[src/rtl/seg7_bcd_feeder_if.sv]
// Bus bundle for seg7_bcd_feeder.
// Carries the CPU-side slave cycle (strobe/rw/addr/d_in -> d_out) and the
// display-side master write (m_strobe/m_rw/m_addr/m_data).
//   slave  : the feeder's view (samples the CPU cycle, drives read data and master write)
//   master : the system's view (CPU drives the cycle, display driver observes the write)
interface seg7_bcd_feeder_if;
  logic        strobe;
  logic        rw;
  logic [31:0] addr;
  logic [31:0] d_in;
  logic [31:0] d_out;
  logic        m_strobe;
  logic        m_rw;
  logic [31:0] m_addr;
  logic [31:0] m_data;

  modport slave (
    input  strobe, rw, addr, d_in,
    output d_out, m_strobe, m_rw, m_addr, m_data
  );

  modport master (
    output strobe, rw, addr, d_in,
    input  d_out, m_strobe, m_rw, m_addr, m_data
  );
endinterface

[src/rtl/seg7_bcd_feeder.sv]
// seg7_bcd_feeder: bus-mapped binary-to-BCD converter feeding the 7-segment
// display driver. A write to BASE+0 starts a sequential double-dabble
// conversion (one bit per cycle); the packed BCD result is then written once
// to SEG_BASE on the master side.
// Ports:
//   clk     : rising-edge clock
//   reset_n : synchronous active-low reset
//   bus     : seg7_bcd_feeder_if.slave (CPU slave cycle + display master write)
// Build option: define SEG7_BCD_OVF_EN to report operands above 9999 (or with
// nonzero upper write bits) as 0xEEEE and set the ovf status bit.
module seg7_bcd_feeder #(
  parameter logic [31:0] BASE     = 32'h20,
  parameter logic [31:0] SEG_BASE = 32'h10,
  parameter int unsigned BIN_BITS = 14
) (
  input  logic                  clk,
  input  logic                  reset_n,
  seg7_bcd_feeder_if.slave      bus
);

  localparam int unsigned BCD_BITS  = 20;
  localparam int unsigned DIGITS    = BCD_BITS / 4;
  localparam int unsigned CNT_W     = $clog2(BIN_BITS + 1);
  localparam logic [CNT_W-1:0] LAST_ITER = CNT_W'(BIN_BITS - 1);

  typedef enum logic [1:0] {ST_IDLE, ST_CONV, ST_WRITE} state_e;

  state_e                state_q;
  logic [BCD_BITS-1:0]   bcd_q;
  logic [BIN_BITS-1:0]   bin_q;
  logic [CNT_W-1:0]      cnt_q;
  logic                  oor_q;
  logic                  pend_q;
  logic [BIN_BITS-1:0]   pend_op_q;
  logic                  pend_oor_q;
  logic                  drop_q;
  logic                  ovf_q;
  logic [31:0]           d_out_q;
  logic                  m_strobe_q;
  logic [31:0]           m_data_q;

  logic                  sel_c;
  logic                  wr_c;
  logic                  rd_c;
  logic [BIN_BITS-1:0]   op_c;
  logic                  op_oor_c;
  logic [BCD_BITS-1:0]   bcd_adj_c;
  logic [BCD_BITS-1:0]   bcd_nx_c;
  logic [BIN_BITS-1:0]   bin_nx_c;
  logic                  ovf_c;
  logic [31:0]           res_c;
  logic [3:0]            status_c;

  // Slave decode: BASE+0 is the operand, BASE+1 is status (writes ignored).
  assign sel_c    = bus.strobe && (bus.addr[31:1] == BASE[31:1]);
  assign wr_c     = sel_c && bus.rw && !bus.addr[0];
  assign rd_c     = sel_c && !bus.rw;
  assign op_c     = bus.d_in[BIN_BITS-1:0];
  assign op_oor_c = |bus.d_in[31:BIN_BITS];
  assign status_c = {drop_q, ovf_q, pend_q, state_q != ST_IDLE};

  // Double-dabble step: add 3 to each digit >= 5, then shift {bcd,bin} left.
  always_comb begin
    bcd_adj_c = bcd_q;
    for (int i = 0; i < int'(DIGITS); i++) begin
      if (bcd_q[4*i +: 4] >= 4'd5) bcd_adj_c[4*i +: 4] = bcd_q[4*i +: 4] + 4'd3;
    end
  end

  assign bcd_nx_c = {bcd_adj_c[BCD_BITS-2:0], bin_q[BIN_BITS-1]};
  assign bin_nx_c = {bin_q[BIN_BITS-2:0], 1'b0};

  // Final result; the fifth digit is nonzero exactly when the operand exceeds 9999.
`ifdef SEG7_BCD_OVF_EN
  assign ovf_c = (|bcd_nx_c[BCD_BITS-1:16]) || oor_q;
  assign res_c = ovf_c ? 32'h0000_EEEE : {16'h0, bcd_nx_c[15:0]};
`else
  assign ovf_c = 1'b0;
  assign res_c = {16'h0, bcd_nx_c[15:0]};
`endif

  // Bits that only matter in the overflow build, or are shifted out.
  logic unused_c;
  assign unused_c = ^{bcd_adj_c[BCD_BITS-1], bcd_nx_c[BCD_BITS-1:16], oor_q};

  always_ff @(posedge clk) begin
    if (!reset_n) begin
      state_q    <= ST_IDLE;
      bcd_q      <= '0;
      bin_q      <= '0;
      cnt_q      <= '0;
      oor_q      <= 1'b0;
      pend_q     <= 1'b0;
      pend_op_q  <= '0;
      pend_oor_q <= 1'b0;
      drop_q     <= 1'b0;
      ovf_q      <= 1'b0;
      d_out_q    <= '0;
      m_strobe_q <= 1'b0;
      m_data_q   <= '0;
    end else begin
      m_strobe_q <= 1'b0;

      // Reads sample pre-edge state; a status read clears drop.
      if (rd_c) begin
        d_out_q <= bus.addr[0] ? {28'h0, status_c} : m_data_q;
        if (bus.addr[0]) drop_q <= 1'b0;
      end

      case (state_q)
        ST_IDLE: begin
          if (wr_c) begin
            bcd_q   <= '0;
            bin_q   <= op_c;
            oor_q   <= op_oor_c;
            cnt_q   <= '0;
            state_q <= ST_CONV;
          end
        end

        ST_CONV: begin
          bcd_q <= bcd_nx_c;
          bin_q <= bin_nx_c;
          cnt_q <= cnt_q + CNT_W'(1);
          if (cnt_q == LAST_ITER) begin
            state_q    <= ST_WRITE;
            m_strobe_q <= 1'b1;
            m_data_q   <= res_c;
            ovf_q      <= ovf_c;
          end
          // One-deep slot, newest wins; overwriting an unserved operand is a drop.
          if (wr_c) begin
            if (pend_q) drop_q <= 1'b1;
            pend_q     <= 1'b1;
            pend_op_q  <= op_c;
            pend_oor_q <= op_oor_c;
          end
        end

        ST_WRITE: begin
          // A fresh write beats the pending slot, discarding it.
          if (wr_c) begin
            if (pend_q) drop_q <= 1'b1;
            pend_q  <= 1'b0;
            bcd_q   <= '0;
            bin_q   <= op_c;
            oor_q   <= op_oor_c;
            cnt_q   <= '0;
            state_q <= ST_CONV;
          end else if (pend_q) begin
            pend_q  <= 1'b0;
            bcd_q   <= '0;
            bin_q   <= pend_op_q;
            oor_q   <= pend_oor_q;
            cnt_q   <= '0;
            state_q <= ST_CONV;
          end else begin
            state_q <= ST_IDLE;
          end
        end

        default: state_q <= ST_IDLE;
      endcase
    end
  end

  assign bus.d_out    = d_out_q;
  assign bus.m_strobe = m_strobe_q;
  assign bus.m_rw     = m_strobe_q;
  assign bus.m_addr   = SEG_BASE;
  assign bus.m_data   = m_data_q;

endmodule
[src/flat_wrapper.sv]
// flat-port wrapper written by rule: the top's interface ports become plain ports
module seg7_bcd_feeder_flat 
#(
  parameter logic [31:0] BASE     = 32'h20,
  parameter logic [31:0] SEG_BASE = 32'h10,
  parameter int unsigned BIN_BITS = 14
)
  (clk, reset_n, bus_strobe, bus_rw, bus_addr, bus_d_in, bus_d_out, bus_m_strobe, bus_m_rw, bus_m_addr, bus_m_data);
  seg7_bcd_feeder_if bus_i ();
  input  logic clk;
  input  logic reset_n;
  input wire logic [$bits(bus_i.strobe)-1:0] bus_strobe;
  input wire logic [$bits(bus_i.rw)-1:0] bus_rw;
  input wire logic [$bits(bus_i.addr)-1:0] bus_addr;
  input wire logic [$bits(bus_i.d_in)-1:0] bus_d_in;
  output wire logic [$bits(bus_i.d_out)-1:0] bus_d_out;
  output wire logic [$bits(bus_i.m_strobe)-1:0] bus_m_strobe;
  output wire logic [$bits(bus_i.m_rw)-1:0] bus_m_rw;
  output wire logic [$bits(bus_i.m_addr)-1:0] bus_m_addr;
  output wire logic [$bits(bus_i.m_data)-1:0] bus_m_data;
  assign bus_i.strobe = bus_strobe;
  assign bus_i.rw = bus_rw;
  assign bus_i.addr = bus_addr;
  assign bus_i.d_in = bus_d_in;
  assign bus_d_out = bus_i.d_out;
  assign bus_m_strobe = bus_i.m_strobe;
  assign bus_m_rw = bus_i.m_rw;
  assign bus_m_addr = bus_i.m_addr;
  assign bus_m_data = bus_i.m_data;
  seg7_bcd_feeder #(.BASE(BASE), .SEG_BASE(SEG_BASE), .BIN_BITS(BIN_BITS)) u_core (.clk(clk), .reset_n(reset_n), .bus(bus_i));
endmodule
[config.mk]
export PLATFORM = ihp-sg13g2
export DESIGN_NAME = seg7_bcd_feeder_flat
export DESIGN_NICKNAME = d
export VERILOG_FILES = /design/src/rtl/seg7_bcd_feeder_if.sv /design/src/rtl/seg7_bcd_feeder.sv /design/src/flat_wrapper.sv
export SDC_FILE = /design/constraint.sdc
export NUM_CORES = 1
export LEC_CHECK = 0
export ABC_AREA = 1
export BUFFER_PORTS_ARGS = -buffer_cell sg13g2_buf_1
export CORE_ASPECT_RATIO = 2
export CORE_MARGIN = 20
export CORE_UTILIZATION = 50
export CTS_CLUSTER_DIAMETER = 40
export CTS_CLUSTER_SIZE = 4
export DETAILED_ROUTE_END_ITERATION = 12
export HOLD_SLACK_MARGIN = 0.03
export MAX_ROUTING_LAYER = Metal4
export PLACE_DENSITY = 0.79
export SLEW_MARGIN = 20
export SYNTH_ARGS = -nofsm -noshare
export SYNTH_HDL_FRONTEND = slang
export SYNTH_SLANG_ARGS = --single-unit
[constraint.sdc]
create_clock -name clk -period 4.2 [get_ports clk]
set_input_delay 1.26 -clock clk [delete_from_list [all_inputs] [get_ports clk]]
set_output_delay 1.26 -clock clk [all_outputs]
set_load 0.005 [all_outputs]
=== After elaboration in Yosys (flattened, before gate mapping) ===
Index checks and enable logic that the tools add are counted.

* $lt $le $gt $ge: 5
* Reduce and logical (&&, ||, !) cells: 17
* Equal/unequal tests: 8
* Mux-type cells: 31
* Add/sub/neg operators: 6

{| class="wikitable"
|+ Operator list
! kind !! number
|-
| 2-to-1 mux 20 bit || 3
|-
| one-hot mux 20 bit (3 select lines) || 1
|-
| 2-to-1 mux 14 bit || 3
|-
| one-hot mux 14 bit (3 select lines) || 1
|-
| == test 31 x 5 -> 1 bit (second input constant) || 1
|-
| 2-to-1 mux 4 bit || 7
|-
| >= comparator 4 x 3 -> 1 bit (second input constant) || 5
|-
| adder 4 x 2 -> 4 bit (second input constant) || 4
|-
| 2-to-1 mux 16 bit || 1
|-
| one-hot mux 4 bit (3 select lines) || 1
|-
| AND reduction 2 bit || 5
|-
| 2-to-1 mux 1 bit || 8
|-
| 2-to-1 mux 2 bit || 3
|-
| inequality test 2 x 1 -> 1 bit (second input constant) || 3
|-
| one-hot mux 2 bit (3 select lines) || 1
|-
| adder 4 x 1 -> 4 bit (second input constant) || 1
|-
| == test 4 bit (second input constant) || 1
|-
| logical AND 1 bit || 4
|-
| nonzero test 2 bit || 2
|-
| adder 3 x 2 -> 3 bit (second input constant) || 1
|-
| 2-to-1 mux 3 bit || 1
|-
| inequality test 3 x 1 -> 1 bit (second input constant) || 1
|-
| AND reduction 3 bit || 1
|-
| nonzero test 3 bit || 1
|-
| other kinds (6) || 7
|}

* Input port bits: 68
* Word-level logic and storage cells: 77
* Flip-flop bits (word level): 105
* Output and inout port bits: 98

=== Longest topological paths before layout ===
Gate-level depths: netlist of the first run.

* Depth in word-level cells: 7
* Depth in mapped cells: 13

=== Worst setup path after synthesis of the first run ===
OpenSTA, ideal clock, no wires.

* Kind: input -> register
* Start point: in bus_addr[9]
* End point: reg u_core.bcd_q[0]
* Library setup time: 119 ps
* Data arrival time: 2127 ps
* Cell stages on the path: 11
* Slack: 1954 ps
* Data required time: 4081 ps
* Path buffers: 2
* Path through: nor2_1 nand2_1 nor2_2 nand2_2 nor3_2 nand2_2 nand2_2 nor2_2 buf_4 buf_8 a21o_1

* Longest elaborated chain between the ends: 6
* Elaborated cells between the ends (all ways): 9
* Classes of those cells: eq/ne (3); mux (2); reduce/logical (4)

{| class="wikitable"
|+ RTL lines
! item !! RTL line !! RTL
|-
| start: declaration || flat_wrapper.sv:14 || <nowiki>input wire logic [$bits(bus_i.addr)-1:0] bus_addr;</nowiki>
|-
| == test 31 x 5 -> 1 bit (*) || seg7_bcd_feeder.sv:55 || <nowiki>assign sel_c = bus.strobe && (bus.addr[31:1] == BASE[31:1]);</nowiki>
|-
| logical AND 1 bit (*) || seg7_bcd_feeder.sv:55 ||
|-
| logical AND 1 bit (*) (2 in series) || seg7_bcd_feeder.sv:56 || <nowiki>assign wr_c = sel_c && bus.rw && !bus.addr[0];</nowiki>
|-
| inequality test 3 x 1 -> 1 bit (no source line) (tied with other cells) || - ||
|-
| AND reduction 3 bit (no source line) or one-hot mux 20 bit (3 select lines) (tied branches) || - ||
|-
| end signal: assignment || seg7_bcd_feeder.sv:122 || <nowiki>bcd_q <= bcd_nx_c;</nowiki>
|-
| end: declaration || seg7_bcd_feeder.sv:29 || <nowiki>logic [BCD_BITS-1:0] bcd_q;</nowiki>
|}

Every way passes the cells marked *; elsewhere a longest branch is shown, timed or not.
A chain may end at the register's enable or synchronous reset.

=== Final worst setup path of the first run ===
* Start point: in bus_strobe
* End point: reg u_core.pend_op_q[5]

* Longest elaborated chain between the ends: 4

{| class="wikitable"
|+ RTL lines
! item !! RTL line !! RTL
|-
| start: declaration || flat_wrapper.sv:12 || <nowiki>input wire logic [$bits(bus_i.strobe)-1:0] bus_strobe;</nowiki>
|-
| logical AND 1 bit || seg7_bcd_feeder.sv:55 ||
|-
| logical AND 1 bit (2 in series) || seg7_bcd_feeder.sv:56 ||
|-
| AND reduction 2 bit (no source line) || - ||
|-
| end signal: assignment || seg7_bcd_feeder.sv:135 || <nowiki>pend_op_q <= op_c;</nowiki>
|-
| end: declaration || seg7_bcd_feeder.sv:34 || <nowiki>logic [BIN_BITS-1:0] pend_op_q;</nowiki>
|}

No other way between the ends.

==> impl_metrics.json, run 1 <==
{
  "postCtsSetupRepairBufs": 0,
  "ir_worst_vdd_mv": 2.754,
  "clkSinkCount": 85,
  "fmax_ghz": 0.3978,
  "hp-start": "u_core.bus.d_out[13]",
  "antenna_left": 0,
  "cts-root-buf": "buf_8",
  "r2r_cells": 8,
  "synthSimpleGateAreaFrac_pct": 20.50,
  "netlist_area_sq_um": 8508,
  "tightest_slew_ns": 0.3297,
  "start_kind": "input pin",
  "hold_path_depth": 2,
  "die_w_microns": 132.2,
  "crit_end": "u_core.pend_op_q[5]",
  "antenna_found_initial": 0,
  "drt_pass1_iterations": 5,
  "finalSetupViolations": 0,
  "synth_xor_area_share_pct": 1.194,
  "pwr-share-comb_pct": 2.8,
  "r2r-end": "u_core.pend_op_q[5]",
  "fin_util_pct": 63.17,
  "grt_pass1_wl_microns": 26250,
  "place_congestion": 0.7864,
  "n_tap_cell": 0,
  "reg2reg_from": "u_core.state_q[0]",
  "tns_ns": 0,
  "ys_types": 30,
  "power.density_nw_per_um2": 188.9,
  "endpoint_kind": "register",
  "run_status": "finished, violations left",
  "viasPerCell": 4.929,
  "drv_fanout": 1,
  "rsz0062_at_grt": "false",
  "die_area_sq_um": 29680,
  "clk_latency_ns": 0.30,
  "swShare_pct": 14.92,
  "port_buffers": 83,
  "first_global_vias": 4024,
  "violations": "fanout limit",
  "clockBufferDepth": 2,
  "p_seq_share_pct": 55.2,
  "fin_crit_ns": 2.514,
  "syn_area_per_cell_sq_um": 13.79,
  "cts_resized": 0,
  "wl_per_cell_microns": 20.39,
  "htreeDepth": 4,
  "seq_area_sq_um": 4164,
  "yosys.area.top_type": "dfrbpq_1",
  "intPower_w": 0.001688,
  "grt_max_degree": 17,
  "start_util_pct": 51.15,
  "r2r_slack_ns": 2.43,
  "core_sq_um": 16630,
  "crit_arrival_ns": 2.68,
  "grt_overflow": 0,
  "netlist_top_cells_count": "dfrbpq_1 (85), buf_1 (83), nand2_1 (83)",
  "hp-class": "reg2reg",
  "fin_crit_sh_pct": 59.86,
  "drt_iter0_drc": 184,
  "drive_gt1_share_pct": 4.663,
  "finalHoldViolCount": 0,
  "path_max_fanout": 8,
  "synth_compound_area_share_pct": 15.65,
  "grt.total_usage_pct": 10.95,
  "p_switching_w": 0.0002961,
  "syn-instance-count": 617,
  "synthFlopType": "dfrbpq_1",
  "die_h_microns": 224.5,
  "multiInputGateArea_sq_um": 3177,
  "critical_path_class": "in2reg",
  "ys_seq_elements": 85,
  "cts_tree": "built",
  "diodes": 0,
  "num_io_pins": 166,
  "drc_errors": 0,
  "nets": 874,
  "drv_slew": 0,
  "synth_area_leaders": "dfrbpq_1 (49%), buf_1 (7.1%), nand2_1 (7.1%), o21ai_1 (6.4%), a21oi_1 (6.2%)",
  "rows": 48,
  "fill_cells": 898,
  "worst_setup_path_startpoint": "bus_strobe",
  "max-slew-margin-rel_pct": 86.85,
  "wirelength_microns": 16620,
  "synth_comb_area_leader": "simple AND/OR/NAND/NOR gates",
  "seq_area_frac_synth_pct": 48.95,
  "clkPwrFrac_pct": 42.0,
  "critPathRequiredTime_ns": 4.37,
  "netlist.area_leader.share_pct": 48.95,
  "yosysWarningCount": 1,
  "cap_violations": 0,
  "dp_hpwl_microns": 13990,
  "clock-skew-final_ns": 0.005964,
  "area_growth_pct": 23.50,
  "numCtsBuffers": 17,
  "ctsHoldBuffers": 0,
  "synthMuxAreaShare_pct": 0,
  "clk_pin_slew_ns": 0.03,
  "p_leak_nw": 426.8,
  "vias": 4017,
  "yosysMostFrequentCell": "dfrbpq_1"
}
[worst max-delay path, cell delays in order]
cell and delay, ns:
buf_1 0.05, nor2b_2 0.11, nand2_1 0.08, nor2_2 0.07, nand2_2 0.08, nor2_1 0.09
nand2_1 0.09, nor2_1 0.26, buf_1 0.23, buf_1 0.19, o21ai_1 0.08, a21oi_1 0.08
[metrics by stage]
stage	instance area, sq um	total power [W]	cells	setup slack (ns)	hold WS [ns]
2_1_floorplan	9575	0.001151	764	1.954	0.2714
3_3_place_gp	9698	0.001155	787	1.468	0.2728
3_5_place_dp	9698	0.001156	787	1.384	0.2775
4_1_cts	10510	0.001991	815	1.700	0.2861
5_1_grt	10510	0.002041	815	1.549	0.3019
6_report	10510	0.001985	815	1.686	0.2854
[power by group through the flow]
stage,clock (W),combinational [W],sequential (W)
detailed placement,0,0.0000505,0.00111
CTS,0.000845,0.0000506,0.00110
global route,0.000881,0.0000651,0.00109
floorplan,0,0.0000453,0.00111
global placement,0,0.0000490,0.00111
finish,0.000833,0.0000555,0.00110
[how the worst min path moves through the flow]
stage | to
after floorplan | u_core.bin_q[10]
after CTS | u_core.bus.d_out[12]
after detailed placement | u_core.bus.d_out[12]
after global placement | u_core.bus.d_out[10]
final | u_core.bus.d_out[13]
after global routing | u_core.bus.d_out[6]
[sequential cells by signal, summed over array words and instances, names as in the netlist]
register           flops
u_core.bcd_q          16
u_core.bin_q          14
u_core.bus.d_out      16
u_core.bus.m_data     16
u_core.bus.m_rw        1
u_core.cnt_q           4
u_core.drop_q          1
u_core.pend_op_q      14
u_core.pend_q          1
u_core.state_q         2
[cell type report]
type,count,area share (%)
Clock buffer,17,7.132
Tie cell,149,10.29
Sequential cell,85,39.63
Inverter,79,4.127
Timing Repair Buffer,116,8.012
Clock inverter,11,0.5698
Multi-Input combinational cell,358,30.24
[placed cells by master, fill, tap and decap left out, types with 5 or more instances in the layout]
cell and n:
a21o_1 16, a21oi_1 58, and2_1 13, buf_1 116
buf_16 16, dfrbpq_1 85, inv_1 88, nand2_1 83
nand2_2 5, nand3_1 17, nor2_1 42, nor2_2 11
nor2b_1 22, nor3_1 13, o21ai_1 60, tiehi 86
tielo 63
[per-layer routing]
metal   vias up  routed length (microns)  GRT usage (%)
Metal5        -                        0              -
Metal4        0                      579         0.1097
Metal3       96                     6662          10.68
Metal2     1728                     9374          22.14
Metal1     2193                        -              -
[cells by family (layout without fill, tap and decap cells)]
logic type	Yosys count	after routing
AO/OA/AOI/OAI	139	139
other	2	149
AND/OR/NAND/NOR	212	212
XOR/XNOR	7	7
flip-flops	85	85
buffers and inverters	172	223
(Power assumes the default switching activity.)
==> inputs of run 2 (changes only) <==
CORE_UTILIZATION = 47   (was 50)
PLACE_DENSITY = 0.78   (was 0.79)
clock period = 2.2 ns   (was 4.2 ns; I/O delays follow)
==> run 2 against run 1 <==
Against the previous run: the run still ends with fanout limit unresolved; via count is 0.22% higher; clock-buffer cell count stayed put; die area is 4.8% higher; sequential power is 90% higher; non-clock buffer count is 9 higher; largest power group unchanged.
==> impl_metrics.json, run 2 (synthesis results as in run 1) <==
{
  "run_status": "finished, violations left",
  "violations": "fanout limit",
  "cp_top_family": "simple AND/OR/NAND/NOR gates",
  "num_io_pins": 166,
  "cap_violations": 0,
  "clock-skew-final_ns": 0.02581,
  "layout_commonest_cell": "buf_1",
  "path_max_fanout": 8,
  "cts_resized": 0,
  "drt_pass1_iterations": 4,
  "hp-class": "reg2reg",
  "fmax_ghz": 0.5871,
  "r2r_slack_ns": 0.69,
  "endpoint_kind": "register",
  "place_congestion": 0.6369,
  "drv_fanout": 1,
  "n_tap_cell": 0,
  "fin_crit_ns": 1.703,
  "die_h_microns": 230.3,
  "cts-root-buf": "buf_8",
  "crit_arrival_ns": 1.86,
  "htreeDepth": 4,
  "drt_iter0_drc": 201,
  "rows": 49,
  "clk_pin_slew_ns": 0.03,
  "first_global_vias": 4009,
  "timing.hold.ws_ns": 0.2815,
  "drive_gt1_share_pct": 4.733,
  "fill_cells": 979,
  "finalSetupViolations": 0,
  "crit_chain": "buf_1, nor2_1, nand2_1, nor2_2, nand2_2, nor2_1, nand2_1, nor2_1, buf_1, buf_1, o21ai_1, a21oi_1",
  "drv_slew": 0,
  "seq_area_sq_um": 4164,
  "grt.total_usage_pct": 10.22,
  "nets": 883,
  "critPathBufInv": 3,
  "cts_tree": "built",
  "tightest_slew_ns": 0.2939,
  "finalHoldViolCount": 0,
  "die_w_microns": 135.1,
  "start_util_pct": 48.58,
  "grt_pass1_wl_microns": 25310,
  "die_area_sq_um": 31120,
  "wl_per_cell_microns": 19.78,
  "postCtsSetupRepairBufs": 0,
  "critical_path_class": "in2reg",
  "r2r_cells": 8,
  "postPlaceCellArea_sq_um": 9771,
  "slowest_stage": "buf_1",
  "clk_latency_ns": 0.31,
  "power.density_nw_per_um2": 358.2,
  "fin_crit_sh_pct": 77.42,
  "mostFrequentLayoutCells": "buf_1 (124), inv_1 (88), tiehi (86)",
  "clkSinkCount": 85,
  "final_area_sq_um": 10580,
  "drc_errors": 0,
  "hold_path_depth": 2,
  "tns_ns": 0,
  "max-slew-margin-rel_pct": 88.28,
  "start_kind": "input pin",
  "vias": 4026,
  "cpPeakStageDelay_ns": 0.20,
  "diodes": 0,
  "multiInputGateArea_sq_um": 3177,
  "ctsHoldBuffers": 0,
  "grt_max_degree": 17,
  "antenna_left": 0,
  "antenna_found_initial": 0,
  "clockBufferDepth": 2,
  "ir_worst_vdd_mv": 5.642,
  "port_buffers": 83,
  "core_sq_um": 17510,
  "numCtsBuffers": 17,
  "p_leak_nw": 474.0,
  "critPathRequiredTime_ns": 2.36,
  "rsz0062_at_grt": "false",
  "wirelength_microns": 16300,
  "grt_overflow": 0,
  "viasPerCell": 4.886,
  "area_growth_pct": 24.36,
  "dp_hpwl_microns": 13660,
  "crit_cells": 12
}
==> run 2: cell types whose count changed in the layout (fill, tap and decap cells not counted), sizes merged <==
cell	previous run	this run
buf	133	142
==> run 2: metrics by stage <==
stage | utilization [%] | setup slack, ns | instances | power (W)
after floorplan | - | 0.5540 | 764 | 0.002197
after global placement | 55.79 | 0.2765 | 796 | 0.002205
after detailed placement | 55.79 | 0.2053 | 796 | 0.002208
after CTS | 60.41 | 0.5156 | 824 | 0.003803
after global routing | 60.41 | 0.3068 | 824 | 0.003897
final | 60.41 | 0.4968 | 824 | 0.003790
==> run 2: worst paths after layout <==
check | startpoint | end
worst min-delay path | u_core.bus.d_out[5] | u_core.bus.d_out[5]
worst max-delay path | bus_addr[27] | u_core.pend_op_q[4]
worst max register to register | u_core.state_q[0] | u_core.bus.m_data[3]
worst min register to register | u_core.bus.d_out[5] | u_core.bus.d_out[5]
==> run 2: layout make-up <==
type | count | area share, %
sequential | 85 | 39.36
inverter | 79 | 4.099
clock buffer | 17 | 7.083
timing repair buffer | 125 | 8.643
clock inverter | 11 | 0.5659
multi-input combinational | 358 | 30.03
tie | 149 | 10.22
==> run 2: layer usage <==
layer	wire length [microns]	up-vias	GRT usage, %
Metal5	0	-	-
Metal4	493	0	0
Metal3	6236	106	9.538
Metal2	9566	1699	21.34
Metal1	-	2221	-
==> run 2: power breakdown <==
group	internal, W	switching, W
clock	0.00110	0.000487
combinational	0.0000291	0.0000777
sequential	0.00209	0.0000000000000513
==> run 2: worst min-delay path, cell delays in order, from the launching register on <==
cell and delay [ns]:
dfrbpq_1 0.17, inv_1 0.03, a21oi_1 0.05
